## config.mk

```make
export PLATFORM = ihp-sg13g2
export DESIGN_NAME = decoder_scan_flat
export DESIGN_NICKNAME = d
export VERILOG_FILES = /design/src/rtl/decoder_pkg.sv /design/src/rtl/decoder_scan_if.sv /design/src/rtl/decoder_nto2n.sv /design/src/rtl/decoder_scan.sv /design/src/flat_wrapper.sv
export SDC_FILE = /design/constraint.sdc
export NUM_CORES = 1
export LEC_CHECK = 0
export BUFFER_PORTS_ARGS = -buffer_cell sg13g2_buf_2
export CAP_MARGIN = 20
export CORE_AREA = 24 24 87 90
export CTS_CLUSTER_DIAMETER = 80
export DETAILED_ROUTE_END_ITERATION = 7
export DIE_AREA = 0 0 111 114
export REMOVE_ABC_BUFFERS = 1
export SYNTH_ARGS = -nofsm -noshare
export SYNTH_HDL_FRONTEND = slang
export SYNTH_SLANG_ARGS = --single-unit
export TNS_END_PERCENT = 1
```

## constraint.sdc

```tcl
create_clock -name clk -period 1.7 [get_ports clk]
set_clock_uncertainty 0.2 [all_clocks]
set_input_delay 0.51 -clock clk [delete_from_list [all_inputs] [get_ports clk]]
set_output_delay 0.51 -clock clk [all_outputs]
set_load 0.02 [all_outputs]
```

## src/rtl/decoder_pkg.sv

```systemverilog
// Shared types and constants for the scanning N-to-2**N decoder.
package decoder_pkg;

  typedef enum logic [1:0] {
    IDLE   = 2'd0,
    DIRECT = 2'd1,
    SCAN   = 2'd2
  } state_e;

  localparam logic MODE_DIRECT = 1'b0;
  localparam logic MODE_SCAN   = 1'b1;

endpackage : decoder_pkg

```

## src/rtl/decoder_scan_if.sv

```systemverilog
// Control/address inputs and decoded outputs of decoder_scan.
interface decoder_scan_if #(
  parameter int unsigned N = 2
);
  localparam int unsigned W = 1 << N;

  logic         en;
  logic         mode;
  logic         load;
  logic [N-1:0] A;
  logic [W-1:0] D;
  logic         valid;
  logic [N-1:0] idx;
  logic         wrap;

  modport master (output en, mode, load, A, input D, valid, idx, wrap);
  modport slave  (input en, mode, load, A, output D, valid, idx, wrap);

endinterface : decoder_scan_if

```

## src/rtl/decoder_nto2n.sv

```systemverilog
// Purely combinational N-bit address to 2**N one-hot decoder.
module decoder_nto2n #(
  parameter int unsigned N = 2
) (
  input  logic [N-1:0]        a,
  output logic [(1<<N)-1:0]   y
);

  always_comb begin
    y    = '0;
    y[a] = 1'b1;
  end

endmodule : decoder_nto2n

```

## src/rtl/decoder_scan.sv

```systemverilog
// Registered N-to-2**N decoder with direct and dwell-timed auto-scan modes.
module decoder_scan
  import decoder_pkg::*;
#(
  parameter int unsigned N          = 2,
  parameter int unsigned DWELL      = 1,
  parameter bit          ACTIVE_LOW = 1'b0
) (
  input  logic           clk,
  input  logic           rst,
  decoder_scan_if.slave  bus
);

  localparam int unsigned W  = 1 << N;
  localparam int unsigned CW = $clog2(DWELL + 1);

  localparam logic [N-1:0]  IDX_MAX    = '1;
  localparam logic [CW-1:0] DWELL_LAST = CW'(DWELL - 1);
  localparam logic [W-1:0]  INACTIVE   = {W{ACTIVE_LOW}};

  state_e         state_q, state_d;
  logic [N-1:0]   idx_q, idx_d;
  logic [CW-1:0]  dwell_q, dwell_d;
  logic           valid_q, valid_d;
  logic           wrap_q, wrap_d;
  logic [W-1:0]   d_q, d_d;
  logic [W-1:0]   onehot_c;

  // Decode the next index so D lines up with idx in the same cycle.
  decoder_nto2n #(.N(N)) u_dec (
    .a (idx_d),
    .y (onehot_c)
  );

  always_ff @(posedge clk) begin
    if (rst) begin
      state_q <= IDLE;
      idx_q   <= '0;
      dwell_q <= '0;
      valid_q <= 1'b0;
      wrap_q  <= 1'b0;
      d_q     <= INACTIVE;
    end else begin
      state_q <= state_d;
      idx_q   <= idx_d;
      dwell_q <= dwell_d;
      valid_q <= valid_d;
      wrap_q  <= wrap_d;
      d_q     <= d_d;
    end
  end

  // Priority: en=0 > mode > load/entry > dwell step.
  always_comb begin
    state_d = state_q;
    idx_d   = idx_q;
    dwell_d = dwell_q;
    valid_d = 1'b0;
    wrap_d  = 1'b0;

    if (!bus.en) begin
      state_d = IDLE;
      dwell_d = '0;
    end else if (bus.mode == MODE_DIRECT) begin
      state_d = DIRECT;
      idx_d   = bus.A;
      dwell_d = '0;
      valid_d = 1'b1;
    end else begin
      state_d = SCAN;
      valid_d = 1'b1;
      if (state_q != SCAN || bus.load) begin
        idx_d   = bus.A;
        dwell_d = '0;
      end else if (dwell_q == DWELL_LAST) begin
        dwell_d = '0;
        idx_d   = idx_q + N'(1);
        wrap_d  = (idx_q == IDX_MAX);
      end else begin
        dwell_d = dwell_q + CW'(1);
      end
    end

    d_d = INACTIVE ^ (valid_d ? onehot_c : '0);
  end

  assign bus.D     = d_q;
  assign bus.valid = valid_q;
  assign bus.idx   = idx_q;
  assign bus.wrap  = wrap_q;

endmodule : decoder_scan

```

## src/flat_wrapper.sv

```systemverilog
// flat-port wrapper written by rule: the top's interface ports become plain ports
module decoder_scan_flat import decoder_pkg::*;
#(
  parameter int unsigned N          = 2,
  parameter int unsigned DWELL      = 1,
  parameter bit          ACTIVE_LOW = 1'b0
)
  (clk, rst, bus_en, bus_mode, bus_load, bus_A, bus_D, bus_valid, bus_idx, bus_wrap);
  decoder_scan_if #(.N(N)) bus_i ();
  input  logic clk;
  input  logic rst;
  input wire logic [$bits(bus_i.en)-1:0] bus_en;
  input wire logic [$bits(bus_i.mode)-1:0] bus_mode;
  input wire logic [$bits(bus_i.load)-1:0] bus_load;
  input wire logic [$bits(bus_i.A)-1:0] bus_A;
  output wire logic [$bits(bus_i.D)-1:0] bus_D;
  output wire logic [$bits(bus_i.valid)-1:0] bus_valid;
  output wire logic [$bits(bus_i.idx)-1:0] bus_idx;
  output wire logic [$bits(bus_i.wrap)-1:0] bus_wrap;
  assign bus_i.en = bus_en;
  assign bus_i.mode = bus_mode;
  assign bus_i.load = bus_load;
  assign bus_i.A = bus_A;
  assign bus_D = bus_i.D;
  assign bus_valid = bus_i.valid;
  assign bus_idx = bus_i.idx;
  assign bus_wrap = bus_i.wrap;
  decoder_scan #(.N(N), .DWELL(DWELL), .ACTIVE_LOW(ACTIVE_LOW)) u_core (.clk(clk), .rst(rst), .bus(bus_i));
endmodule
```

-- Word-level counts from Yosys, hierarchy flattened
Index checks and enable logic that the tools add are counted.
- register bits after elaboration: 11
- bits in latches: 0
- memory bits (writable): 0
- ROM bits: 0
- output and inout port bits: 8
- logic and storage cells: 30
- memories kept: 0
- add/sub/neg operators: 2
- $mul: 0
- div/mod/pow operators: 0
- $lt $le $gt $ge: 2
- equality and inequality tests: 2
- shift operators: 0
- multiplexer cells: 8
- bitwise gates (word level): 4
- reduce and logical (&&, ||, !) cells: 6
- operators by type and width (kind ; number):
    2-bit two-way mux ; 5
    5-bit OR reduction ; 2
    1-bit inverter ; 4
    2-bit OR reduction ; 2
    2-bit by 3-bit < comparator with 1-bit output (second input constant) ; 1
    2-bit by 1-bit adder with 2-bit output (second input constant) ; 1
    1-bit demux with 2-bit select ; 1
    2-bit equality test (second input constant) ; 1
    2-bit by 1-bit greater-or-equal comparator with 1-bit output (second input constant) ; 1
    1-bit two-way mux ; 2
    2-bit != test (second input constant) ; 1
    1-bit adder (second input constant) ; 1
    1-bit logical AND ; 1
    1-bit logical OR ; 1

-- Logic depth before layout (Yosys ltp)
Gate-level depths: netlist of the first run.
- word-level depth: 9
- depth in mapped cells: 4
- depth with buffers taken out: 4

-- Hierarchy
From an unflattened synthesis of the first run, not the netlist that was laid out.
- cell total of the unflattened synthesis: 43
- area total of the unflattened synthesis: 841.8 um2
- modules (own cells, without submodules) (module ; times used ; cells an instance ; area an instance (um2) ; sequential area each (um2)):
    decoder_scan ; 1 ; 39 ; 807.3 ; 538.9
    decoder_nto2n ; 1 ; 4 ; 34.5 ; 0.0

-- Worst setup path after synthesis of the first run
OpenSTA, ideal clock, no wires.
- kind: input to register
- start: input port bus_load
- end: register u_core.d_q[2] (netlist: u_core.bus.D[2])
- setup time: 0.119 ns
- data arrival time: 1.015 ns
- data required time: 1.381 ns
- setup slack: 0.366 ns
- cell stages on the path: 4
- path buffers: 0
- cell sequence: or2_1 -> o21ai_1 -> nand4_1 -> nor2b_1
- longest elaborated chain between the ends: 8
- elaborated cells between the ends (all ways): 9
- classes of those cells: order compare: 2; mux: 5; reduce/logical: 2
- ends and longest elaborated chain (item ; RTL line ; text):
    start, declared ; flat_wrapper.sv:14 ; input wire logic [$bits(bus_i.load)-1:0] bus_load;
    1-bit logical OR (*) ; decoder_scan.sv:72 ; if (state_q != SCAN || bus.load) begin
    2-bit two-way mux (*) ; decoder_scan.sv:72 ;
    2-bit two-way mux (*) ; decoder_scan.sv:64 ; end else if (bus.mode == MODE_DIRECT) begin
    2-bit two-way mux (*) ; decoder_scan.sv:61 ; if (!bus.en) begin
    2-bit by 3-bit < comparator with 1-bit output (implied by the code) or 2-bit by 1-bit greater-or-equal comparator with 1-bit output (tied branches) ; decoder_nto2n.sv:11 ; y[a] = 1'b1;
    1-bit logical AND (implied by the code) ; decoder_nto2n.sv:11 ;
    1-bit two-way mux (implied by the code) ; decoder_nto2n.sv:11 ;
    1-bit demux with 2-bit select (*) ; decoder_nto2n.sv:11 ;
    end signal, assigned ; decoder_scan.sv:42 ; d_q <= INACTIVE;
    end signal, assigned ; decoder_scan.sv:49 ; d_q <= d_d;
    end, declared ; decoder_scan.sv:26 ; logic [W-1:0] d_q, d_d;
Mark *: on every way between the ends. The rest lies on a longest branch, timed or not.
A chain may end at the register's enable or synchronous reset.

-- Worst setup path after layout of the first run
Same ends and word-level chain as after synthesis.

==> results.json, run 1 <==
{
  "cts.sink_count": 11,
  "clock.fmax_mhz": 744.9,
  "post_synth_inst_count": 48,
  "relSlewSlack_pct": 90.26,
  "p_leak_nw": 167.7,
  "yosys.cell_count.top_type": "sg13g2_dfrbpq_1",
  "whs_ns": 0.1702,
  "detail_route.wl_per_cell_microns": 20.70,
  "row_count": 16,
  "drc_errors": 0,
  "endpoint_kind": "flop",
  "number_of_antenna_violations_at_the_first_check_in_global_routing": 0,
  "synth_flop_cell": "sg13g2_dfrbpq_1",
  "outcome": "finished, final reports clean",
  "synth.lib_cells_used.distinct": 15,
  "path_cells": "buf_2, or2_1, o21ai_1, nand4_1, nor2b_1",
  "first_pass_iters": 4,
  "min_period_over_period_pct": 78.97,
  "global_route.usage.metal4_pct": 0,
  "antenna_cells": 0,
  "grt_max_degree": 7,
  "cts.repair.resized": 0,
  "cts_made_buffers": 3,
  "worst_path_arrival_ns": 1.19,
  "stdcell_area_sq_um": 1105,
  "routed_via_density": 5.263,
  "port_buffers": 14,
  "die_area_sq_um": 12650,
  "postCtsHoldBufs": 0,
  "critical-path-max-stage-delay_ns": 0.26,
  "yosysWarningCount": 1,
  "die_height_microns": 114,
  "placedInstanceArea_sq_um": 1072,
  "grt_remaining_overflow": 0,
  "final_max_slew_viol_count": 0,
  "clk-insertion-delay-late_ns": 0.17,
  "cts_root_buf": "sg13g2_buf_2",
  "global_route.usage.metal2_pct": 4.011,
  "avgSynthCellArea_sq_um": 18.18,
  "final_antenna_net_count": 0,
  "fillers": 280,
  "worst-setup-path-type": "primary input to flop",
  "seq_area_frac_synth_pct": 61.75,
  "grt_util_metal3_pct": 3.865,
  "synth_largest_area_cell": "sg13g2_dfrbpq_1",
  "critPathLaunchType": "primary input",
  "flow.area_growth_from_synthesis_pct": 26.61,
  "number_of_max_fanout_violations_in_the_final_report": 0,
  "yosysTopAreaCellShare_pct": 61.75,
  "detailedPlacementHpwl_mm": 1.293,
  "synth.top_cells.by_count": "sg13g2_dfrbpq_1 (11), sg13g2_nand2b_1 (5), sg13g2_nand4_1 (5), sg13g2_nor2b_1 (5)",
  "final_nets": 84,
  "finalHoldViolCount": 0,
  "netlist_area_sq_um": 872.7,
  "cts_tree": "done",
  "global_route.usage.total_pct": 1.972,
  "finalCriticalPeriod_ns": 1.342,
  "grt_most_used_layer": "Metal2",
  "io-pin-count": 15,
  "critPathRequiredTime_ns": 1.55,
  "via_count_of_the_first_global_routing_pass": 422,
  "ys_seq_elements": 11,
  "die_x_microns": 111,
  "power_density_nw_per_um2": 441.2,
  "floorplan.initialDensity_pct": 22.95,
  "drt_iter0_drc": 24,
  "hp-class": "flop to flop",
  "pre_cts_ws_ns": 0.1889,
  "cap_violations": 0,
  "cpMaxStageDelayCell": "sg13g2_nand4_1",
  "cts_buffer_depth": 2,
  "final_sum_of_negative_setup_slack_ns": 0,
  "globalplace.congestion": 0.4935,
  "core_area_sq_um": 3803,
  "synth_top_cells_by_area": "sg13g2_dfrbpq_1 (62%), sg13g2_nand4_1 (6.2%), sg13g2_nand2b_1 (5.2%)",
  "setup_repair_after_global_routing_missed_its_margin": "false",
  "cts_post_setup_buffers_inserted": 0,
  "timing_worst_slew_pin_value_ns": 0.2443,
  "well_tap_cell_count": 0,
  "setup_viol": 0,
  "routed_vias": 400,
  "finalWorstSetupSlack_ns": 0.3575,
  "grt_pass1_wl_mm": 2.548,
  "wl_mm": 1.573,
  "peakVddDrop_mv": 1.450,
  "htree_levels": 1,
  "post_route_cells_drive_above_1_share_pct": 22.37,
  "path_max_fanout": 5,
  "clkSlewWorstSetupHoldPaths_ns": 0.07
}
final timing paths:
check	from	to	slack, ns	cells after the start
hold reg to reg	u_core.bus.idx[1]	u_core.bus.wrap	0.17	2
setup / recovery	bus_load	u_core.bus.D[2]	0.36	5
setup reg to reg	u_core.state_q[0]	u_core.bus.D[2]	0.55	4
hold / removal	u_core.bus.idx[1]	u_core.bus.wrap	0.17	2
placed cells by master, fill, tap and decap left out:
cell type / count
sg13g2_nand2b_1: 5
sg13g2_nand3_1: 2
sg13g2_tiehi: 11
sg13g2_and2_1: 4
sg13g2_nor2b_1: 5
sg13g2_nand4_1: 5
sg13g2_buf_2: 17
sg13g2_inv_1: 2
sg13g2_dfrbpq_1: 11
sg13g2_o21ai_1: 2
sg13g2_a21oi_1: 3
sg13g2_or2_1: 2
sg13g2_or4_1: 1
sg13g2_nand2_1: 1
sg13g2_tielo: 1
sg13g2_nor2_1: 4
worst max-delay path: cells and delay by family:
| kind | cells | cell delay [ns] |
|---|---|---|
| AND/OR/NAND/NOR | 3 | 0.51 |
| AO/OA/AOI/OAI | 1 | 0.11 |
| buffers and inverters | 1 | 0.06 |
logic make-up after synthesis:
logic type / share of synthesized area, %
compound gates: 5.198
buf+inv: 0.6237
flops: 61.75
other cells: 1.663
simple gates: 30.77
registers in the layout, indices dropped and copies added (netlist names):
signal and flops:
u_core.state_q 2, u_core.bus.valid 1, u_core.bus.D 4, u_core.bus.wrap 1, u_core.dwell_q 1, u_core.bus.idx 2
power by group:
| group | internal (W) | total [W] | switching, W |
|---|---|---|---|
| registers | 0.000357 | 0.000361 | 0.00000417 |
| clock network | 0.0000370 | 0.0000903 | 0.0000531 |
| logic | 0.0000158 | 0.0000358 | 0.0000199 |
| total | 0.000410 | 0.000488 | 0.0000772 |
per-layer routing:
layer,share of wire (%),routed length (microns)
Metal4,1.1,17
Metal5,0,0
Metal2,43,673
Metal3,56,882
cell type report:
cell class	instances	area [sq um]	share of cell area, %
tie	12	87.09	7.882
timing repair buffer	14	127.0	11.49
multi-input combinational	34	313.9	28.41
clock inverter	1	5.443	0.4926
inverter	1	5.443	0.4926
sequential	11	538.9	48.77
clock buffer	3	27.22	2.463
through the flow:
step                 power, W  util [%]  std cells
detailed placement  0.0004037     28.20         72
floorplan           0.0003883         -         58
finish              0.0004876     29.06         76
global route        0.0005056     29.06         76
global placement    0.0004028     28.20         72
CTS                 0.0004917     29.06         76
(Power assumes the default switching activity.)
==> run 2, diff against run 1 <==
Clock period 1.7 ns to 1.1 ns, I/O delays scaled along.
==> results.json, run 2 (synthesized netlist as in run 1, its figures left out) <==
{
  "outcome": "finished, violations left",
  "violations": "negative setup slack",
  "port_buffers": 14,
  "postCtsHoldBufs": 0,
  "die_x_microns": 111,
  "final_max_slew_viol_count": 0,
  "cts_made_buffers": 3,
  "antenna_cells": 0,
  "wl_mm": 1.842,
  "globalplace.congestion": 0.4928,
  "core_area_sq_um": 3803,
  "r2r-start": "u_core.state_q[0]",
  "grt_remaining_overflow": 0,
  "cts.sink_count": 11,
  "well_tap_cell_count": 0,
  "cts_buffer_depth": 2,
  "via_count_of_the_first_global_routing_pass": 485,
  "share_of_the_core_filled_with_cells_pct": 34.54,
  "clkSlewWorstSetupHoldPaths_ns": 0.06,
  "placed_cells": 89,
  "finalHoldViolCount": 0,
  "path_max_fanout": 2,
  "min_period_over_period_pct": 103.6,
  "critical_path.reg2reg.endpoint": "u_core.bus.idx[0]",
  "htree_levels": 1,
  "worst-setup-path-type": "primary input to flop",
  "final_antenna_net_count": 0,
  "global_route.usage.total_pct": 2.153,
  "number_of_max_fanout_violations_in_the_final_report": 0,
  "routed_vias": 462,
  "drt_iter0_drc": 37,
  "critPathLaunchType": "primary input",
  "most-common-layout-cells": "sg13g2_buf_2 (19), sg13g2_buf_1 (18), sg13g2_tiehi (11), sg13g2_dfrbpq_1 (8)",
  "cts_tree": "done",
  "whs_endpoint": "u_core.bus.wrap",
  "hold_depth": 2,
  "grt_pass1_wl_mm": 2.829,
  "finalWorstSetupSlack_ns": -0.03942,
  "relSlewSlack_pct": 94.39,
  "flow.area_growth_from_synthesis_pct": 50.52,
  "floorplan.initialDensity_pct": 22.95,
  "cts_root_buf": "sg13g2_buf_2",
  "regToRegSetupSlack_ns": -0.01,
  "endpoint_kind": "flop",
  "finalCriticalPeriod_ns": 1.139,
  "grt_max_degree": 7,
  "setup_viol": 4,
  "worstHoldStart": "u_core.bus.idx[1]",
  "clk-insertion-delay-late_ns": 0.16,
  "critPathRequiredTime_ns": 0.95,
  "io-pin-count": 15,
  "peakVddDrop_mv": 2.044,
  "setup_repair_after_global_routing_missed_its_margin": "true",
  "number_of_antenna_violations_at_the_first_check_in_global_routing": 0,
  "detailedPlacementHpwl_mm": 1.469,
  "routed_via_density": 4.763,
  "post_route_cells_drive_above_1_share_pct": 25.77,
  "clock.fmax_mhz": 877.6,
  "p_leak_nw": 158.4,
  "die_height_microns": 114,
  "worstRegToRegCells": 6,
  "die_area_sq_um": 12650,
  "row_count": 16,
  "layout.cells.most_common": "sg13g2_buf_2",
  "drc_errors": 0,
  "final_nets": 105,
  "finalNonFillerCells": 97,
  "cap_violations": 0,
  "hp-class": "flop to flop",
  "timing_worst_slew_pin_value_ns": 0.1406,
  "worst_path_arrival_ns": 0.99,
  "power_density_nw_per_um2": 592.2,
  "flip_flop_count_of_the_largest_register_after_layout": 4,
  "first_pass_iters": 4,
  "detail_route.wl_per_cell_microns": 18.99,
  "whs_ns": 0.1183
}
-- run 2: per-stage QoR --
stage	instance area [sq um]	worst slack (ns)	total power [W]	setup TNS, ns
finish	1314	-0.03942	0.0007779	-0.07165
global route	1314	-0.09972	0.0008096	-0.5054
CTS	1250	-0.01837	0.0007761	-0.01837
detailed placement	1198	-0.2257	0.0006372	-1.384
global placement	1198	-0.1430	0.0006346	-0.9289
floorplan	945.3	-0.05399	0.0006001	-0.2090
-- run 2: metal layers --
layer   track usage [%]  up-vias  part of all wire [%]  wire length, microns
Metal1                -      257                     -                     -
Metal5                0        -                     0                     0
Metal4                0        0                   1.1                    21
Metal2            4.936      197                    49                   903
Metal3            3.808        8                    50                   916
-- run 2: area by class of cell --
type	count	area [sq um]
tie	12	87.09
fill	267	2489
multi-input combinational	34	323.0
clock inverter	1	5.443
clock buffer	3	27.22
timing repair buffer	35	321.1
inverter	1	5.443
sequential	11	544.3
-- run 2: worst max-delay path: stages --
cell            delay, ns
sg13g2_buf_16        0.06
sg13g2_or2_1         0.11
sg13g2_buf_2         0.08
sg13g2_buf_1         0.06
sg13g2_or4_1         0.18
sg13g2_a21oi_1       0.09
sg13g2_or2_1         0.08
-- run 2: power by group --
part	internal [W]	total, W	switching, W
combinational	0.0000427	0.0000798	0.0000371
clock	0.0000571	0.000137	0.0000796
sequential	0.000555	0.000561	0.00000659
total	0.000654	0.000778	0.000123
-- run 2: what timing repair did --
item,in CTS,in global routing
endpoints found under the setup margin,7,8
pin swaps,1,6
gates resized for setup,3,5
setup buffers,1,3
endpoints found under the hold margin,0,0
-- run 2: worst max-delay path by stage --
stage          slack [ns]              start                end  cells after the start
6_report            -0.04           bus_load  u_core.bus.idx[0]                      7
5_1_grt              -0.1           bus_load    u_core.bus.D[0]                      7
3_5_place_dp        -0.23           bus_load    u_core.bus.D[3]                      6
4_1_cts             -0.02  u_core.bus.idx[0]         bus_idx[0]                      2
2_1_floorplan       -0.05           bus_load    u_core.bus.D[2]                      4
3_3_place_gp        -0.14           bus_load    u_core.bus.D[1]                      5
==> run 3, diff against run 2 <==
Settings changed: PLACE_DENSITY_LB_ADDON set to 0.05.
==> results.json, run 3 (synthesized netlist as in run 1, its figures left out) <==
{
  "r2r-start": "u_core.state_q[1]",
  "globalplace.congestion": 0.4772,
  "critPathMostFrequentCell": "sg13g2_buf_2",
  "critical-path-top-delay-family": "simple AND/OR/NAND/NOR gates",
  "violations": "negative setup slack",
  "endpoint_kind": "flop",
  "drc_errors": 0,
  "number_of_antenna_violations_at_the_first_check_in_global_routing": 0,
  "outcome": "finished, violations left",
  "well_tap_cell_count": 0,
  "cts_buffer_depth": 2,
  "routed_via_density": 4.589,
  "finalCriticalPeriod_ns": 1.106,
  "cts_made_buffers": 3,
  "timing_worst_slew_pin_value_ns": 0.1630,
  "routed_vias": 413,
  "cts.sink_count": 11,
  "worstPathBufferInverterCount": 2,
  "regToRegSetupSlack_ns": 0.01,
  "final_nets": 98,
  "layout.cells.most_common": "sg13g2_buf_2",
  "cap_violations": 0,
  "grt_max_degree": 7,
  "cp-startpoint": "bus_load",
  "cts_post_setup_buffers_inserted": 0,
  "worst-setup-path-type": "primary input to flop",
  "worstHoldStart": "rst",
  "setup_repair_after_global_routing_missed_its_margin": "true",
  "min_period_over_period_pct": 100.5,
  "detailedPlacementHpwl_mm": 1.425,
  "post_route_cells_drive_above_1_share_pct": 26.67,
  "p_leak_nw": 161.1,
  "final_antenna_net_count": 0,
  "final_max_slew_viol_count": 0,
  "io-pin-count": 15,
  "core_area_sq_um": 3803,
  "clock.fmax_mhz": 904.1,
  "hp-class": "primary input to flop",
  "via_count_of_the_first_global_routing_pass": 467,
  "htree_levels": 1,
  "flip_flop_count_of_the_largest_register_after_layout": 4,
  "wl_mm": 1.709,
  "detail_route.wl_per_cell_microns": 18.99,
  "die_x_microns": 111,
  "finalHoldViolCount": 0,
  "grt_pass1_wl_mm": 2.721,
  "number_of_max_fanout_violations_in_the_final_report": 0,
  "cpMaxStageDelayCell": "sg13g2_o21ai_1",
  "die_height_microns": 114,
  "row_count": 16,
  "critical-path-max-stage-delay_ns": 0.15,
  "total_power_w": 0.0007772,
  "cts_root_buf": "sg13g2_buf_2",
  "path_max_fanout": 3,
  "flow.area_growth_from_synthesis_pct": 43.24,
  "port_buffers": 14,
  "floorplan.initialDensity_pct": 22.95,
  "final_sum_of_negative_setup_slack_ns": -0.01456,
  "power_density_nw_per_um2": 621.7,
  "clkSlewWorstSetupHoldPaths_ns": 0.07,
  "grt_remaining_overflow": 0,
  "drt_iter0_drc": 45,
  "path_cells": "buf_2, or2_1, buf_2, o21ai_1, nand3_1, nor2b_1",
  "clk-insertion-delay-late_ns": 0.17,
  "antenna_cells": 0,
  "finalWorstSetupSlack_ns": -0.006032,
  "critPathRequiredTime_ns": 0.94,
  "relSlewSlack_pct": 93.50,
  "most-common-layout-cells": "sg13g2_buf_2 (18), sg13g2_buf_1 (11), sg13g2_tiehi (11), sg13g2_dfrbpq_1 (8)",
  "global_route.usage.total_pct": 2.136,
  "first_pass_iters": 4,
  "peakVddDrop_mv": 2.877,
  "die_area_sq_um": 12650,
  "cts_tree": "done",
  "critPathLaunchType": "primary input",
  "worst_path_arrival_ns": 0.95,
  "setup_viol": 3
}
==> run 3: changes by cell type in the layout (fill, tap and decap cells not counted) <==
| cell | previous run | this run |
|---|---|---|
| sg13g2_buf_8 | 0 | 2 |
| sg13g2_a21oi_2 | 1 | 0 |
| sg13g2_a21oi_1 | 2 | 3 |
| sg13g2_buf_1 | 18 | 11 |
| sg13g2_buf_2 | 19 | 18 |
| sg13g2_buf_16 | 1 | 0 |
==> run 3: tightest hold or removal path, cell delays in order <==
cell	delay (ns)
sg13g2_buf_2	0.05
sg13g2_buf_1	0.07
sg13g2_nor2b_1	0.03
==> run 3: cell type report <==
class	instances	area (sq um)
Multi-Input combinational cell	34	317.5
Timing Repair Buffer	28	263.1
Fill cell	272	2553
Inverter	1	5.443
Sequential cell	11	544.3
Clock buffer	3	27.22
Clock inverter	1	5.443
Tie cell	12	87.09
==> run 3: power breakdown <==
part / switching [W] / internal [W]
Sequential: 0.00000619 / 0.000553
Clock: 0.0000866 / 0.0000574
Combinational: 0.0000351 / 0.0000384
==> run 3: per-stage QoR <==
step                      util (%)  hold WS [ns]  worst slack [ns]  area, sq um  cells
after floorplan                  -        0.1426          -0.05399        945.3     58
after global placement       30.92        0.1210           -0.1890         1176     86
after detailed placement     30.92        0.1259           -0.1771         1176     86
after CTS                    32.35        0.1298          0.002764         1230     90
after global routing         32.87        0.1263          -0.08558         1250     90
final                        32.87        0.1383         -0.006032         1250     90
==> run 3: path summary, 6_finish.rpt <==
check                                          to  cells after the start
worst max-delay path              u_core.bus.D[2]                      6
worst max register to register    u_core.bus.D[1]                      4
worst min-delay path            u_core.bus.idx[1]                      3
worst min register to register    u_core.bus.wrap                      2
==> run 3: routing by layer <==
layer   up-vias  wire length (microns)  GRT usage (%)
Metal2      166                    892          4.898
Metal4        0                     19              0
Metal3        4                    797          3.779
Metal1      243                      -              -
Metal5        -                      0              0
==> run 3: what timing repair did <==
action	4_1_cts	5_1_grt
endpoints found under the setup margin	2	8
gates cloned	0	0
pin swaps	0	3
hold buffers	0	0
resized for setup	4	4
